[config.mk]
export PLATFORM = ihp-sg13g2
export DESIGN_NAME = i2c_arbiter_flat
export DESIGN_NICKNAME = d
export VERILOG_FILES = /design/src/rtl/i2c_arbiter_pkg.sv /design/src/rtl/i2c_arbiter_if.sv /design/src/rtl/i2c_arbiter_rr_select.sv /design/src/rtl/i2c_arbiter.sv /design/src/flat_wrapper.sv
export SDC_FILE = /design/constraint.sdc
export NUM_CORES = 1
export LEC_CHECK = 0
export ABC_AREA = 1
export BUFFER_PORTS_ARGS = -buffer_cell sg13g2_buf_2
export CAP_MARGIN = 20
export CORE_MARGIN = 20
export CORE_UTILIZATION = 52
export DETAILED_ROUTE_END_ITERATION = 8
export GPL_TIMING_DRIVEN = 0
export PLACE_DENSITY = 0.82
export SYNTH_ARGS = -nofsm -noshare
export SYNTH_HDL_FRONTEND = slang
export SYNTH_SLANG_ARGS = --single-unit
[constraint.sdc]
create_clock -name clk -period 1.6 [get_ports clk]
set_input_delay 0 -clock clk [delete_from_list [all_inputs] [get_ports clk]]
set_output_delay 0 -clock clk [all_outputs]
set_load 0.1 [all_outputs]
[src/rtl/i2c_arbiter_pkg.sv]
// Shared I2C definitions: arbiter FSM encoding and the default transaction timeout.
package i2c_arbiter_pkg;

  typedef enum logic [1:0] {
    StIdle  = 2'd0,
    StStart = 2'd1,
    StWait  = 2'd2,
    StDone  = 2'd3
  } arb_state_e;

  localparam int unsigned DefaultTimeout = 4096;

endpackage

[src/rtl/i2c_arbiter_if.sv]
// Link between the arbiter (master modport) and the shared I2C master core (slave modport).
interface i2c_arbiter_if;

  logic       m_enable;
  logic [6:0] m_addr;
  logic [7:0] m_wdata;
  logic       m_rw;
  logic       m_ready;
  logic [7:0] m_rdata;

  modport master (
    output m_enable, m_addr, m_wdata, m_rw,
    input  m_ready, m_rdata
  );

  modport slave (
    input  m_enable, m_addr, m_wdata, m_rw,
    output m_ready, m_rdata
  );

endinterface

[src/rtl/i2c_arbiter_rr_select.sv]
// Combinational round-robin pick: first set request after last_winner, wrapping N-1 -> 0.
module rr_select #(
  parameter int unsigned NUM_REQ = 4,
  parameter int unsigned IdxW    = 2
) (
  input  logic [NUM_REQ-1:0] req,
  input  logic [IdxW-1:0]    last,
  output logic [NUM_REQ-1:0] onehot,
  output logic [IdxW-1:0]    idx,
  output logic               valid
);

  int unsigned cand;

  always_comb begin
    onehot = '0;
    idx    = '0;
    valid  = 1'b0;
    cand   = 0;
    for (int unsigned k = 1; k <= NUM_REQ; k++) begin
      cand = (32'(last) + k) % NUM_REQ;
      if (!valid && req[cand]) begin
        valid        = 1'b1;
        onehot[cand] = 1'b1;
        idx          = IdxW'(cand);
      end
    end
  end

endmodule

[src/rtl/i2c_arbiter.sv]
// Round-robin arbiter sharing one I2C master among NUM_REQ requesters, with a START/WAIT
// timeout that aborts a stalled transaction and flags err alongside done.
module i2c_arbiter
  import i2c_arbiter_pkg::*;
#(
  parameter int unsigned NUM_REQ = 4,
  parameter int unsigned TIMEOUT = DefaultTimeout
) (
  input  logic                 clk,
  input  logic                 rst,
  input  logic [NUM_REQ-1:0]   req,
  input  logic [7*NUM_REQ-1:0] req_addr,
  input  logic [8*NUM_REQ-1:0] req_wdata,
  input  logic [NUM_REQ-1:0]   req_rw,
  output logic [NUM_REQ-1:0]   gnt,
  output logic [NUM_REQ-1:0]   done,
  output logic                 err,
  output logic [7:0]           rdata,
  output logic                 busy,
  i2c_arbiter_if.master        bus
);

  localparam int unsigned IdxW   = (NUM_REQ > 1) ? $clog2(NUM_REQ) : 1;
  localparam int unsigned CntW   = $clog2(TIMEOUT + 1);
  localparam logic [CntW-1:0] CntMax = CntW'(TIMEOUT - 1);

  arb_state_e          state_q, state_d;
  logic [NUM_REQ-1:0]  gnt_q, gnt_d;
  logic [IdxW-1:0]     idx_q, idx_d, last_q, last_d;
  logic [6:0]          addr_q, addr_d;
  logic [7:0]          wdata_q, wdata_d, rdata_q, rdata_d;
  logic                rw_q, rw_d, en_q, en_d, err_q, err_d;
  logic [CntW-1:0]     cnt_q, cnt_d;

  logic [NUM_REQ-1:0]  sel_onehot;
  logic [IdxW-1:0]     sel_idx;
  logic                sel_valid;

  rr_select #(
    .NUM_REQ (NUM_REQ),
    .IdxW    (IdxW)
  ) u_rr_select (
    .req    (req),
    .last   (last_q),
    .onehot (sel_onehot),
    .idx    (sel_idx),
    .valid  (sel_valid)
  );

  always_comb begin
    state_d = state_q;
    gnt_d   = gnt_q;
    idx_d   = idx_q;
    last_d  = last_q;
    addr_d  = addr_q;
    wdata_d = wdata_q;
    rw_d    = rw_q;
    en_d    = en_q;
    err_d   = 1'b0;
    rdata_d = rdata_q;
    cnt_d   = cnt_q;
    unique case (state_q)
      StIdle: begin
        if (bus.m_ready && sel_valid) begin
          gnt_d   = sel_onehot;
          idx_d   = sel_idx;
          addr_d  = req_addr[7*32'(sel_idx) +: 7];
          wdata_d = req_wdata[8*32'(sel_idx) +: 8];
          rw_d    = req_rw[sel_idx];
          en_d    = 1'b0;
          cnt_d   = '0;
          state_d = StStart;
        end
      end
      StStart: begin
        if (cnt_q == CntMax) begin
          en_d    = 1'b0;
          err_d   = 1'b1;
          state_d = StDone;
        end else if (en_q && !bus.m_ready) begin
          // Only an acknowledged enable counts as the master accepting the transfer.
          en_d    = 1'b0;
          cnt_d   = '0;
          state_d = StWait;
        end else begin
          en_d  = 1'b1;
          cnt_d = cnt_q + 1'b1;
        end
      end
      StWait: begin
        if (bus.m_ready) begin
          rdata_d = bus.m_rdata;
          state_d = StDone;
        end else if (cnt_q == CntMax) begin
          err_d   = 1'b1;
          state_d = StDone;
        end else begin
          cnt_d = cnt_q + 1'b1;
        end
      end
      StDone: begin
        gnt_d   = '0;
        last_d  = idx_q;
        cnt_d   = '0;
        state_d = StIdle;
      end
      default: state_d = StIdle;
    endcase
  end

  always_ff @(posedge clk or negedge rst) begin
    if (!rst) begin
      state_q <= StIdle;
      gnt_q   <= '0;
      idx_q   <= '0;
      last_q  <= IdxW'(NUM_REQ - 1);
      addr_q  <= '0;
      wdata_q <= '0;
      rw_q    <= 1'b0;
      en_q    <= 1'b0;
      err_q   <= 1'b0;
      rdata_q <= '0;
      cnt_q   <= '0;
    end else begin
      state_q <= state_d;
      gnt_q   <= gnt_d;
      idx_q   <= idx_d;
      last_q  <= last_d;
      addr_q  <= addr_d;
      wdata_q <= wdata_d;
      rw_q    <= rw_d;
      en_q    <= en_d;
      err_q   <= err_d;
      rdata_q <= rdata_d;
      cnt_q   <= cnt_d;
    end
  end

  assign gnt          = gnt_q;
  assign done         = (state_q == StDone) ? gnt_q : '0;
  assign err          = err_q;
  assign rdata        = rdata_q;
  assign busy         = (state_q != StIdle);
  assign bus.m_enable = en_q;
  assign bus.m_addr   = addr_q;
  assign bus.m_wdata  = wdata_q;
  assign bus.m_rw     = rw_q;

endmodule

[src/flat_wrapper.sv]
// flat-port wrapper written by rule: the top's interface ports become plain ports
module i2c_arbiter_flat import i2c_arbiter_pkg::*;
#(
  parameter int unsigned NUM_REQ = 4,
  parameter int unsigned TIMEOUT = DefaultTimeout
)
  (clk, rst, req, req_addr, req_wdata, req_rw, gnt, done, err, rdata, busy, bus_m_enable, bus_m_addr, bus_m_wdata, bus_m_rw, bus_m_ready, bus_m_rdata);
  i2c_arbiter_if bus_i ();
  input  logic clk;
  input  logic rst;
  input  logic [NUM_REQ-1:0] req;
  input  logic [7*NUM_REQ-1:0] req_addr;
  input  logic [8*NUM_REQ-1:0] req_wdata;
  input  logic [NUM_REQ-1:0] req_rw;
  output logic [NUM_REQ-1:0] gnt;
  output logic [NUM_REQ-1:0] done;
  output logic err;
  output logic [7:0] rdata;
  output logic busy;
  output wire logic [$bits(bus_i.m_enable)-1:0] bus_m_enable;
  output wire logic [$bits(bus_i.m_addr)-1:0] bus_m_addr;
  output wire logic [$bits(bus_i.m_wdata)-1:0] bus_m_wdata;
  output wire logic [$bits(bus_i.m_rw)-1:0] bus_m_rw;
  input wire logic [$bits(bus_i.m_ready)-1:0] bus_m_ready;
  input wire logic [$bits(bus_i.m_rdata)-1:0] bus_m_rdata;
  assign bus_m_enable = bus_i.m_enable;
  assign bus_m_addr = bus_i.m_addr;
  assign bus_m_wdata = bus_i.m_wdata;
  assign bus_m_rw = bus_i.m_rw;
  assign bus_i.m_ready = bus_m_ready;
  assign bus_i.m_rdata = bus_m_rdata;
  i2c_arbiter #(.NUM_REQ(NUM_REQ), .TIMEOUT(TIMEOUT)) u_core (.clk(clk), .rst(rst), .req(req), .req_addr(req_addr), .req_wdata(req_wdata), .req_rw(req_rw), .gnt(gnt), .done(done), .err(err), .rdata(rdata), .busy(busy), .bus(bus_i));
endmodule
==> flow_summary_export.csv, run 1 <==
group,metric,value,unit
run_status,status,"finished with violations",
run_status,violations,"setup timing",
finish,mostFrequentLayoutCells,"buf_2 (128), nand2_1 (73), nand3_1 (68), buf_1 (63), dfrbpq_1 (45)",
grt,grt_use_total,10.2,%
finish,fin_area,8120,um2
synthesis,synth_cell_type_count,22,
floorplanning,die_width,143,um
critical_path,slowest_delay,0.21,ns
sta,period_share,109,%
sta,worst_pin_slew,0.259,ns
synthesis,yosysWarnings,1,
finish,final_cells,647,
sta,fanout_violations,0,
clock_tree,h-tree-depth,3,
critical_path,path_class,"flip-flop to flip-flop",
floorplanning,taps,0,
place,port_buffers,113,
sta,slew_violations,0,
synthesis,ys_ff_latch,49,
sta,finalClockSkew,0.00426,ns
route,ant_nets,0,
sta,fmax,571,MHz
floorplanning,die_area,20600,um2
worst_hold_path,hold_depth,4,
critical_path,rr_worst_depth,13,
critical_path,arrival,1.86,ns
clock_tree,clock_sinks,49,
clock_tree,clock_latency,0.23,ns
route,avgViaCountPerCell,5.85,
route,finalWirelength,16500,um
synthesis,synth_seq_area_share,43.2,%
power,p_leak,199,nW
synthesis,synth_fp_nets,508,
power,cellPowerDensity,994,nW/um2
finish,fin_nets,721,
power,vdd_drop_max,12.1,mV
grt,grt_first_pass_wirelength,23200,um
critical_path,path_cells,"nand3_1 -> nor3_2 -> nand4_1 -> buf_2 -> nor3_2 -> nand4_1 -> nand2_2 -> buf_2 -> nand2_2 -> buf_8 -> buf_2 -> nand2_1 -> nand2_1",
critical_path,start_kind,"flip-flop",
grt,grt_pass1_vias,3553,
place,dp.cells,569,
route,initialDrtViolationCount,350,
floorplanning,start_util,54.8,%
finish,drive_above_1_share,34.0,%
synthesis,synth_compound_area_share,4.54,%
route,drcViolationCount,0,
route,route.vias.total,3782,
sta,setup_viol,26,
floorplanning,die_y,143,um
grt,grt_start_max_net_pins,9,
route,drt-pass1-iter-count,4,
floorplanning,coreArea,10100,um2
place,place_area,6780,um2
critical_path,crit_slowest_cell,"dfrbpq_2",
grt,grt-ovfl-total,0,
critical_path,crit_fanout,4,
critical_path,worstPathRequired,1.71,ns
sta,slew_headroom,89.7,%
synthesis,synth_xor_area_share,0,%
run,cap_violations,0,
clock_tree,clockBufferDepth,2,
finish,fin_util,80.1,%
finish,diodes,0,
sta,worst_slack,-0.151,ns
finish,syn_to_final_growth,46.2,%
critical_path,crit_top_cell,"buf_2",
critical_path,endpoint_kind,"flip-flop",
finish,final_common_cell,"buf_2",
place,place_ws,-0.682,ns
synthesis,netlist_instances,429,
place,gp_congestion,0.617,
synthesis,syn_area_per_cell,13.0,um2
worst_hold_path,hp-class,"primary input to flip-flop",
route,wl_per_cell,25.6,um
clock_tree,cts_tree,"done",
synthesis,synth_mux_area_share,2.61,%
synthesis,yosys.area_share.simple,42.4,%
grt,antenna_found_initial,0,
clock_tree,clk_pin_slew,0.05,ns
place,hpwl,11200,um
floorplanning,num_rows,26,
clock_tree,numCtsBuffers,9,
synthesis,syn_area,5560,um2
sta,finalCriticalPeriod,1.75,ns
sta,rsz0062_at_grt,"yes",
synthesis,synth_comb_area_leader,"simple AND/OR/NAND/NOR gates",
sta,finalHoldViolCount,0,
floorplanning,io_pins,114,
clock_tree,cts_root_buf,"buf_4",
[path summary, 6_finish.rpt]
path / startpoint / endpoint / slack [ns]
max: u_core.cnt_q[1] / u_core.cnt_q[2] / -0.15
min: req_addr[9] / u_core.bus.m_addr[2] / 0.03
max reg2reg: u_core.cnt_q[1] / u_core.cnt_q[2] / -0.15
min reg2reg: u_core.idx_q[0] / u_core.last_q[0] / 0.28
max in group asynchronous: rst / u_core.bus.m_wdata[6] / 1.12
min in group asynchronous: rst / u_core.cnt_q[2] / 0.16
[critical path: cells and delay by family, from the launching register on]
family | cells | cell delay [ns]
buffers and inverters | 4 | 0.41
flip-flops | 1 | 0.21
AND/OR/NAND/NOR | 9 | 1.03
[Yosys cell counts, drive strengths merged]
cell type | number | area (um2)
nand2b | 45 | 408
mux2 | 8 | 145
nand3 | 68 | 617
a22oi | 2 | 21.7
a21oi | 6 | 54.4
buf | 19 | 163
dfrbpq | 49 | 2400
nand3b | 6 | 76.2
inv | 43 | 241
a21o | 1 | 12.7
o21ai | 18 | 163
nand4 | 2 | 21.8
nor2 | 41 | 298
nor2b | 2 | 18.1
nand2 | 105 | 773
nor3 | 14 | 142
[through the flow]
| step | hold slack [ns] | power (mW) | TNS, ns |
|---|---|---|---|
| floorplan | 0.0970 | 5.20 | 0 |
| global placement | 0.197 | 5.95 | -4.03 |
| detailed placement | 0.195 | 6.19 | -13.39 |
| CTS | 0.00837 | 7.28 | 0 |
| global route | 0.0142 | 8.46 | -4.76 |
| finish | 0.0297 | 8.08 | -1.77 |
[sequential cells by signal, indices dropped and copies added (netlist names)]
| register | flops |
|---|---|
| u_core.bus.m_addr | 7 |
| u_core.bus.m_enable | 1 |
| u_core.bus.m_rw | 1 |
| u_core.bus.m_wdata | 8 |
| u_core.cnt_q | 13 |
| u_core.err | 1 |
| u_core.gnt | 4 |
| u_core.idx_q | 2 |
| u_core.last_q | 2 |
| u_core.rdata | 8 |
| u_core.state_q | 2 |
[routing by layer]
metal	wire, um	global-route usage (%)	vias to the layer above	part of all wire [%]
Metal1	-	-	1855	-
Metal2	8090	25.1	1757	49
Metal3	7530	16.7	168	46
Metal4	903	0.115	2	5.5
Metal5	13	0	-	0.079
[area by class of cell]
cell class | instances | area, um2
multi-input cells | 318 | 2920
inverters | 43 | 259
plain buffers | 16 | 234
flip-flops and latches | 49 | 2410
repair buffers | 205 | 2140
fillers | 398 | 2020
clock inverters | 7 | 38.1
clock buffers | 9 | 131
[power by group]
part,internal (mW),total [mW],switching (mW)
sequential,2.28,2.44,0.159
clock,0.221,0.495,0.275
combinational,1.94,5.14,3.20
[cell families after synthesis]
kind of cell / after synthesis
buffers and inverters: 62
AND/OR/NAND/NOR: 283
multiplexers: 8
AO/OA/AOI/OAI: 27
flip-flops: 49
[timing repair]
item                       CTS  global route
pin swaps                   18            31
resized for setup           68            53
hold buffers                 8             0
setup buffers               34            27
setup endpoints to repair   32            35
hold endpoints to repair     8             0
Note: power is estimated with default switching activity, not from simulation.
==> run 2, diff against run 1 <==
- ABC_AREA: 1 -> not set
- CORE_MARGIN: 20 -> not set
- CORE_UTILIZATION: 52 -> 51
==> run 2 against run 1 <==
Effect of this change:
- the flow now finishes without violations
- via count decreased by 22%
- synthesized cell count fell by 28%
- cell area fell by 16%
- sequential power about the same
- routed wire length is 22% lower
- combinational power decreased by 41%
- total power is 26% lower
- clock skew up 0.00085 ns
- first-iteration DRC count down 24%
- global-route usage fell by 0.26 points
- critical path depth shrank 3
- hold slack worse by 0.014 ns
- largest cell class unchanged
- highest routed layer is now Metal4
==> flow_summary_export.csv, run 2 <==
group,metric,value,unit
route,initialDrtViolationCount,266,
finish,syn_to_final_growth,36.4,%
grt,grt_pass1_vias,2928,
synthesis,synth_top_area_share,48.2,%
critical_path,path_class,"flip-flop to flip-flop",
synthesis,netlist_instances,309,
run_status,status,"complete, no violations",
power,power.share.clock,8.4,%
clock_tree,clockBufferDepth,2,
power,p_sw,2.59,mW
floorplanning,num_rows,25,
clock_tree,clk_pin_slew,0.05,ns
power,p_leak,208,nW
sta,rsz0062_at_grt,"no",
finish,n_fill_cell,419,
synthesis,yosys-top-cells-count,"o21ai_1 (50), dfrbpq_1 (49), a21oi_1 (30), mux2_1 (24), nor2b_1 (23)",
clock_tree,clock_latency,0.23,ns
sta,finalClockSkew,0.00511,ns
sta,finalHoldViolCount,0,
finish,fin_area,6800,um2
synthesis,syn_area,4980,um2
route,avgViaCountPerCell,6.05,
place,place_ws,-0.0837,ns
place,dp.cells,444,
sta,fanout_violations,0,
clock_tree,numCtsBuffers,9,
floorplanning,die_y,134,um
critical_path,crit_fanout,8,
finish,final_common_cell,"buf_2",
route,wl_per_cell,26.5,um
route,finalWirelength,12900,um
critical_path,slowest_delay,0.23,ns
sta,slew_violations,0,
finish,final_cells,488,
grt,grt-ovfl-total,0,
power,cellPowerDensity,879,nW/um2
floorplanning,start_util,53.6,%
grt,metal3_usage,13.3,%
route,wl_metal3,4990,um
place,gp_congestion,0.622,
finish,regMostFlops,"u_core.cnt_q",
floorplanning,die_area,17900,um2
synthesis,yosys-top-cells-area,"dfrbpq_1 (48%), o21ai_1 (9.1%), mux2_1 (8.7%), a21oi_1 (5.5%), nor2b_1 (4.2%)",
synthesis,synth_comb_area_leader,"compound AO/OA/AOI/OAI gates",
grt,grt.metal4_usage,0,%
critical_path,worstPathRequired,1.70,ns
grt,antenna_found_initial,0,
route,drcViolationCount,0,
synthesis,synth_seq_area_share,48.2,%
synthesis,ys_ff_latch,49,
place,hpwl,9840,um
finish,diodes,0,
worst_hold_path,hp-class,"primary input to flip-flop",
synthesis,yosys.area_share.simple,18.9,%
synthesis,synth_ff_type,"dfrbpq_1",
clock_tree,cts_root_buf,"buf_4",
critical_path,crit_slowest_cell,"dfrbpq_2",
synthesis,synth_mux_area_share,8.74,%
clock_tree,h-tree-depth,3,
critical_path,worst-path-buf-inv,5,
floorplanning,coreArea,9300,um2
synthesis,synth.most_common_cell,"o21ai_1",
synthesis,yosys.area.top_type,"dfrbpq_1",
finish,fin_nets,562,
route,dr_wl_metal4,782,um
power,swShare,43.4,%
sta,setup_viol,0,
sta,period_share,91.3,%
sta,worst_slack,0.140,ns
synthesis,yosysWarnings,1,
synthesis,syn_area_per_cell,16.1,um2
route,drt-pass1-iter-count,4,
synthesis,synth_fp_nets,388,
grt,gr-max-usage-layer,"Metal2",
power,p_seq_share,41.3,%
route,ant_nets,0,
sta,worst_hold_slack,0.0152,ns
clock_tree,cts_tree,"done",
critical_path,crit_family,"buffers and inverters",
run,cap_violations,0,
floorplanning,die_width,134,um
critical_path,path_cells,"nand2_1 -> o21ai_1 -> a221oi_1 -> buf_2 -> buf_2 -> buf_4 -> buf_1 -> buf_4 -> a21oi_1 -> o21ai_1",
route,metal2Wirelength,7140,um
sta,slew_headroom,86.5,%
sta,worst_pin_slew,0.338,ns
place,place_area,6170,um2
grt,metal2_usage,28.4,%
power,power.internal,3.38,mW
sta,finalCriticalPeriod,1.46,ns
power,vdd_drop_max,8.46,mV
place,port_buffers,113,
finish,mostFrequentLayoutCells,"buf_2 (117), o21ai_1 (50), dfrbpq_1 (48), buf_1 (32), a21oi_1 (30)",
sta,fmax,685,MHz
critical_path,arrival,1.56,ns
clock_tree,clock_sinks,49,
finish,drive_above_1_share,27.9,%
grt,grt_use_total,9.97,%
floorplanning,io_pins,114,
route,route.vias.total,2953,
synthesis,synth_compound_area_share,20.6,%
grt,grt_start_max_net_pins,9,
floorplanning,taps,0,
power,combPwrFrac,50.3,%
synthesis,synth_cell_type_count,27,
grt,grt_first_pass_wirelength,19700,um
synthesis,synth_xor_area_share,0,%
sta,fin_setup_tns,0,ns
critical_path,start_kind,"flip-flop",
critical_path,endpoint_kind,"flip-flop",
finish,largest_reg_flops,13,
run 2: metal layers:
metal   part of all wire, %  vias to the layer above
Metal5                    0                        -
Metal4                  6.1                        0
Metal3                   39                      135
Metal2                   55                     1324
Metal1                    -                     1494
run 2: repair_timing:
action                     CTS  global route
resized for setup            2             6
pin swaps                    0             3
setup endpoints to repair    8            22
hold endpoints to repair    25             1
hold buffers                25             1
setup buffers                0             2
run 2: final timing paths:
path,depth (start not counted),slack (ns),to,from
worst max register to register,10,0.14,u_core.bus.m_addr[5],u_core.last_q[0]
max in group asynchronous,4,0.85,u_core.cnt_q[6],rst
worst max-delay path,10,0.14,u_core.bus.m_addr[5],u_core.last_q[0]
worst min-delay path,3,0.02,u_core.gnt[1],req[1]
min in group asynchronous,2,0.12,u_core.bus.m_wdata[6],rst
worst min register to register,2,0.28,u_core.cnt_q[12],u_core.cnt_q[12]
run 2: tightest hold or removal path, stage by stage:
cell,delay (ns)
buf_2,0.10
nand3_1,0.05
a22oi_1,0.06
run 2: area by class of cell:
type / count / area, um2 / area share, %
clock buffer: 9 / 131 / 1.92
clock inverter: 7 / 38.1 / 0.561
inverter: 9 / 49.0 / 0.721
buffer: 15 / 129 / 1.90
sequential: 49 / 2400 / 35.3
timing repair buffer: 163 / 1640 / 24.2
multi-input combinational: 236 / 2410 / 35.4
run 2: metrics by stage:
stage	util (%)	power (mW)
after CTS	72.6	5.94
after global routing	73.1	6.25
after global placement	64.6	5.26
final	73.1	5.97
after detailed placement	66.3	5.40
after floorplan	-	4.67
run 2: power by group through the flow:
stage	registers, mW	clock network [mW]	logic, mW
2_1_floorplan	3.57	0	1.10
3_3_place_gp	2.47	0	2.79
3_5_place_dp	2.48	0	2.92
4_1_cts	2.46	0.508	2.97
5_1_grt	2.50	0.562	3.19
6_report	2.47	0.500	3.01
run 2: cells by family after synthesis:
kind of cell,count (synthesis)
DFF,49
muxes,24
and+or+nand+nor,106
buffers and inverters,24
AOI/OAI and AO/OA,106
==> run 3, diff against run 2 <==
- PLACE_DENSITY: 0.82 -> 0.81
==> run 3 against run 2 <==
Effect of this change:
- combinational power barely moved
- sequential power barely moved
- largest power group unchanged
- critical path type unchanged
- cell area rose by 1.3%
- largest cell class unchanged
- sequential share of layout area fell by 0.46 points
- flip-flop and latch count did not move
- count of clock-buffer cells in the layout did not move
- critical endpoint is now u_core.cnt_q[11]
- die area did not move
- clock power rose by 2%
==> flow_summary_export.csv, run 3 (synthesis results as in run 2) <==
group,metric,value,unit
place,port_buffers,113,
floorplanning,die_y,134,um
route,drcViolationCount,0,
grt,antenna_found_initial,0,
route,wl_per_cell,26.4,um
sta,finalClockSkew,0.00832,ns
clock_tree,h-tree-depth,3,
grt,grt_start_max_net_pins,9,
critical_path,crit_top_cell,"o21ai_1",
floorplanning,coreArea,9300,um2
grt,grt-ovfl-total,0,
grt,grt_use_total,9.97,%
finish,fin_nets,567,
grt,grt_first_pass_wirelength,19800,um
sta,slew_violations,0,
place,place_ws,-0.0954,ns
finish,final_common_cell,"buf_2",
sta,fanout_violations,0,
route,drt-pass1-iter-count,4,
critical_path,slowest_delay,0.26,ns
route,avgViaCountPerCell,6.12,
route,finalWirelength,13000,um
sta,slew_headroom,86.1,%
critical_path,arrival,1.60,ns
finish,mostFrequentLayoutCells,"buf_2 (121), o21ai_1 (50), dfrbpq_1 (48), dlygate4sd3_1 (31), a21oi_1 (30)",
worst_hold_path,hp-class,"primary input to flip-flop",
run,cap_violations,0,
critical_path,crit_slowest_cell,"or4_1",
clock_tree,clock_latency,0.24,ns
floorplanning,io_pins,114,
finish,drive_above_1_share,28.4,%
sta,setup_viol,0,
floorplanning,taps,0,
power,p_leak,198,nW
place,dp.cells,444,
finish,syn_to_final_growth,38.2,%
sta,finalCriticalPeriod,1.49,ns
clock_tree,cts_tree,"done",
power,vdd_drop_max,7.06,mV
finish,n_fill_cell,440,
run_status,status,"complete, no violations",
route,ant_nets,0,
critical_path,start_kind,"flip-flop",
sta,fmax,670,MHz
critical_path,path_cells,"nand4_1 -> buf_2 -> or4_1 -> o21ai_1 -> and3_2 -> buf_8 -> buf_2 -> o21ai_1 -> o21ai_1",
finish,regMostFlops,"u_core.cnt_q",
floorplanning,num_rows,25,
sta,period_share,93.3,%
clock_tree,clockBufferDepth,2,
floorplanning,die_width,134,um
sta,fin_setup_tns,0,ns
sta,finalHoldViolCount,0,
place,hpwl,9760,um
clock_tree,clk_pin_slew,0.05,ns
power,cellPowerDensity,873,nW/um2
clock_tree,clock_sinks,49,
critical_path,r2r_setup_slack,0.11,ns
floorplanning,start_util,53.6,%
sta,worst_pin_slew,0.349,ns
critical_path,path_class,"flip-flop to flip-flop",
place,gp_congestion,0.574,
finish,largest_reg_flops,13,
critical_path,worstPathRequired,1.71,ns
finish,final_cells,493,
floorplanning,die_area,17900,um2
sta,worst_slack,0.107,ns
critical_path,crit_fanout,8,
route,initialDrtViolationCount,236,
critical_path,endpoint_kind,"flip-flop",
finish,diodes,0,
route,route.vias.total,3018,
clock_tree,cts_root_buf,"buf_4",
grt,grt_pass1_vias,3017,
clock_tree,numCtsBuffers,9,
sta,worst_hold_slack,0.0142,ns
[run 3: repair_timing]
item	in CTS	in global routing
endpoints found under the hold margin	26	3
setup buffers	0	2
endpoints found under the setup margin	8	22
pin swaps	0	2
resized for setup	2	9
hold buffers	28	3
[run 3: final timing paths]
check                                              to  cells after the start             start
min in group asynchronous             u_core.rdata[5]                      2               rst
worst min register to register       u_core.cnt_q[12]                      2  u_core.cnt_q[12]
worst max register to register       u_core.cnt_q[11]                      9   u_core.cnt_q[7]
worst max-delay path                 u_core.cnt_q[11]                      9   u_core.cnt_q[7]
max in group asynchronous             u_core.rdata[3]                      4               rst
worst min-delay path            u_core.bus.m_wdata[4]                      4     req_wdata[28]
[run 3: final cells by class]
cell class | instances | area (um2) | area share (%)
flip-flops and latches | 49 | 2400 | 34.9
multi-input cells | 236 | 2410 | 34.9
clock buffers | 9 | 131 | 1.90
clock inverters | 7 | 38.1 | 0.553
repair buffers | 168 | 1730 | 25.1
plain buffers | 15 | 131 | 1.90
inverters | 9 | 49.0 | 0.711
[run 3: power by group]
part	internal, mW	switching (mW)
Combinational	0.902	2.13
Sequential	2.27	0.199
Clock	0.221	0.289
[run 3: critical path, delay by kind of cell (launching register included)]
family	cells	cell delay, ns
and+or+nand+nor	3	0.59
buffers and inverters	3	0.32
AOI/OAI and AO/OA	3	0.24
DFF	1	0.21
[run 3: metal layers]
metal	GRT usage [%]	share of wire, %	vias up	wire length (um)
Metal5	0	0	-	0
Metal4	0.342	6.0	0	777
Metal2	27.2	55	1404	7160
Metal1	-	-	1506	-
Metal3	14.0	39	108	5080
[run 3: metrics by stage]
| step | power (mW) | cell area [um2] | util [%] |
|---|---|---|---|
| floorplan | 4.67 | 4980 | - |
| global placement | 5.27 | 6010 | 64.6 |
| detailed placement | 5.40 | 6170 | 66.3 |
| CTS | 5.95 | 6800 | 73.1 |
| global route | 6.27 | 6890 | 74.0 |
| finish | 6.01 | 6890 | 74.0 |
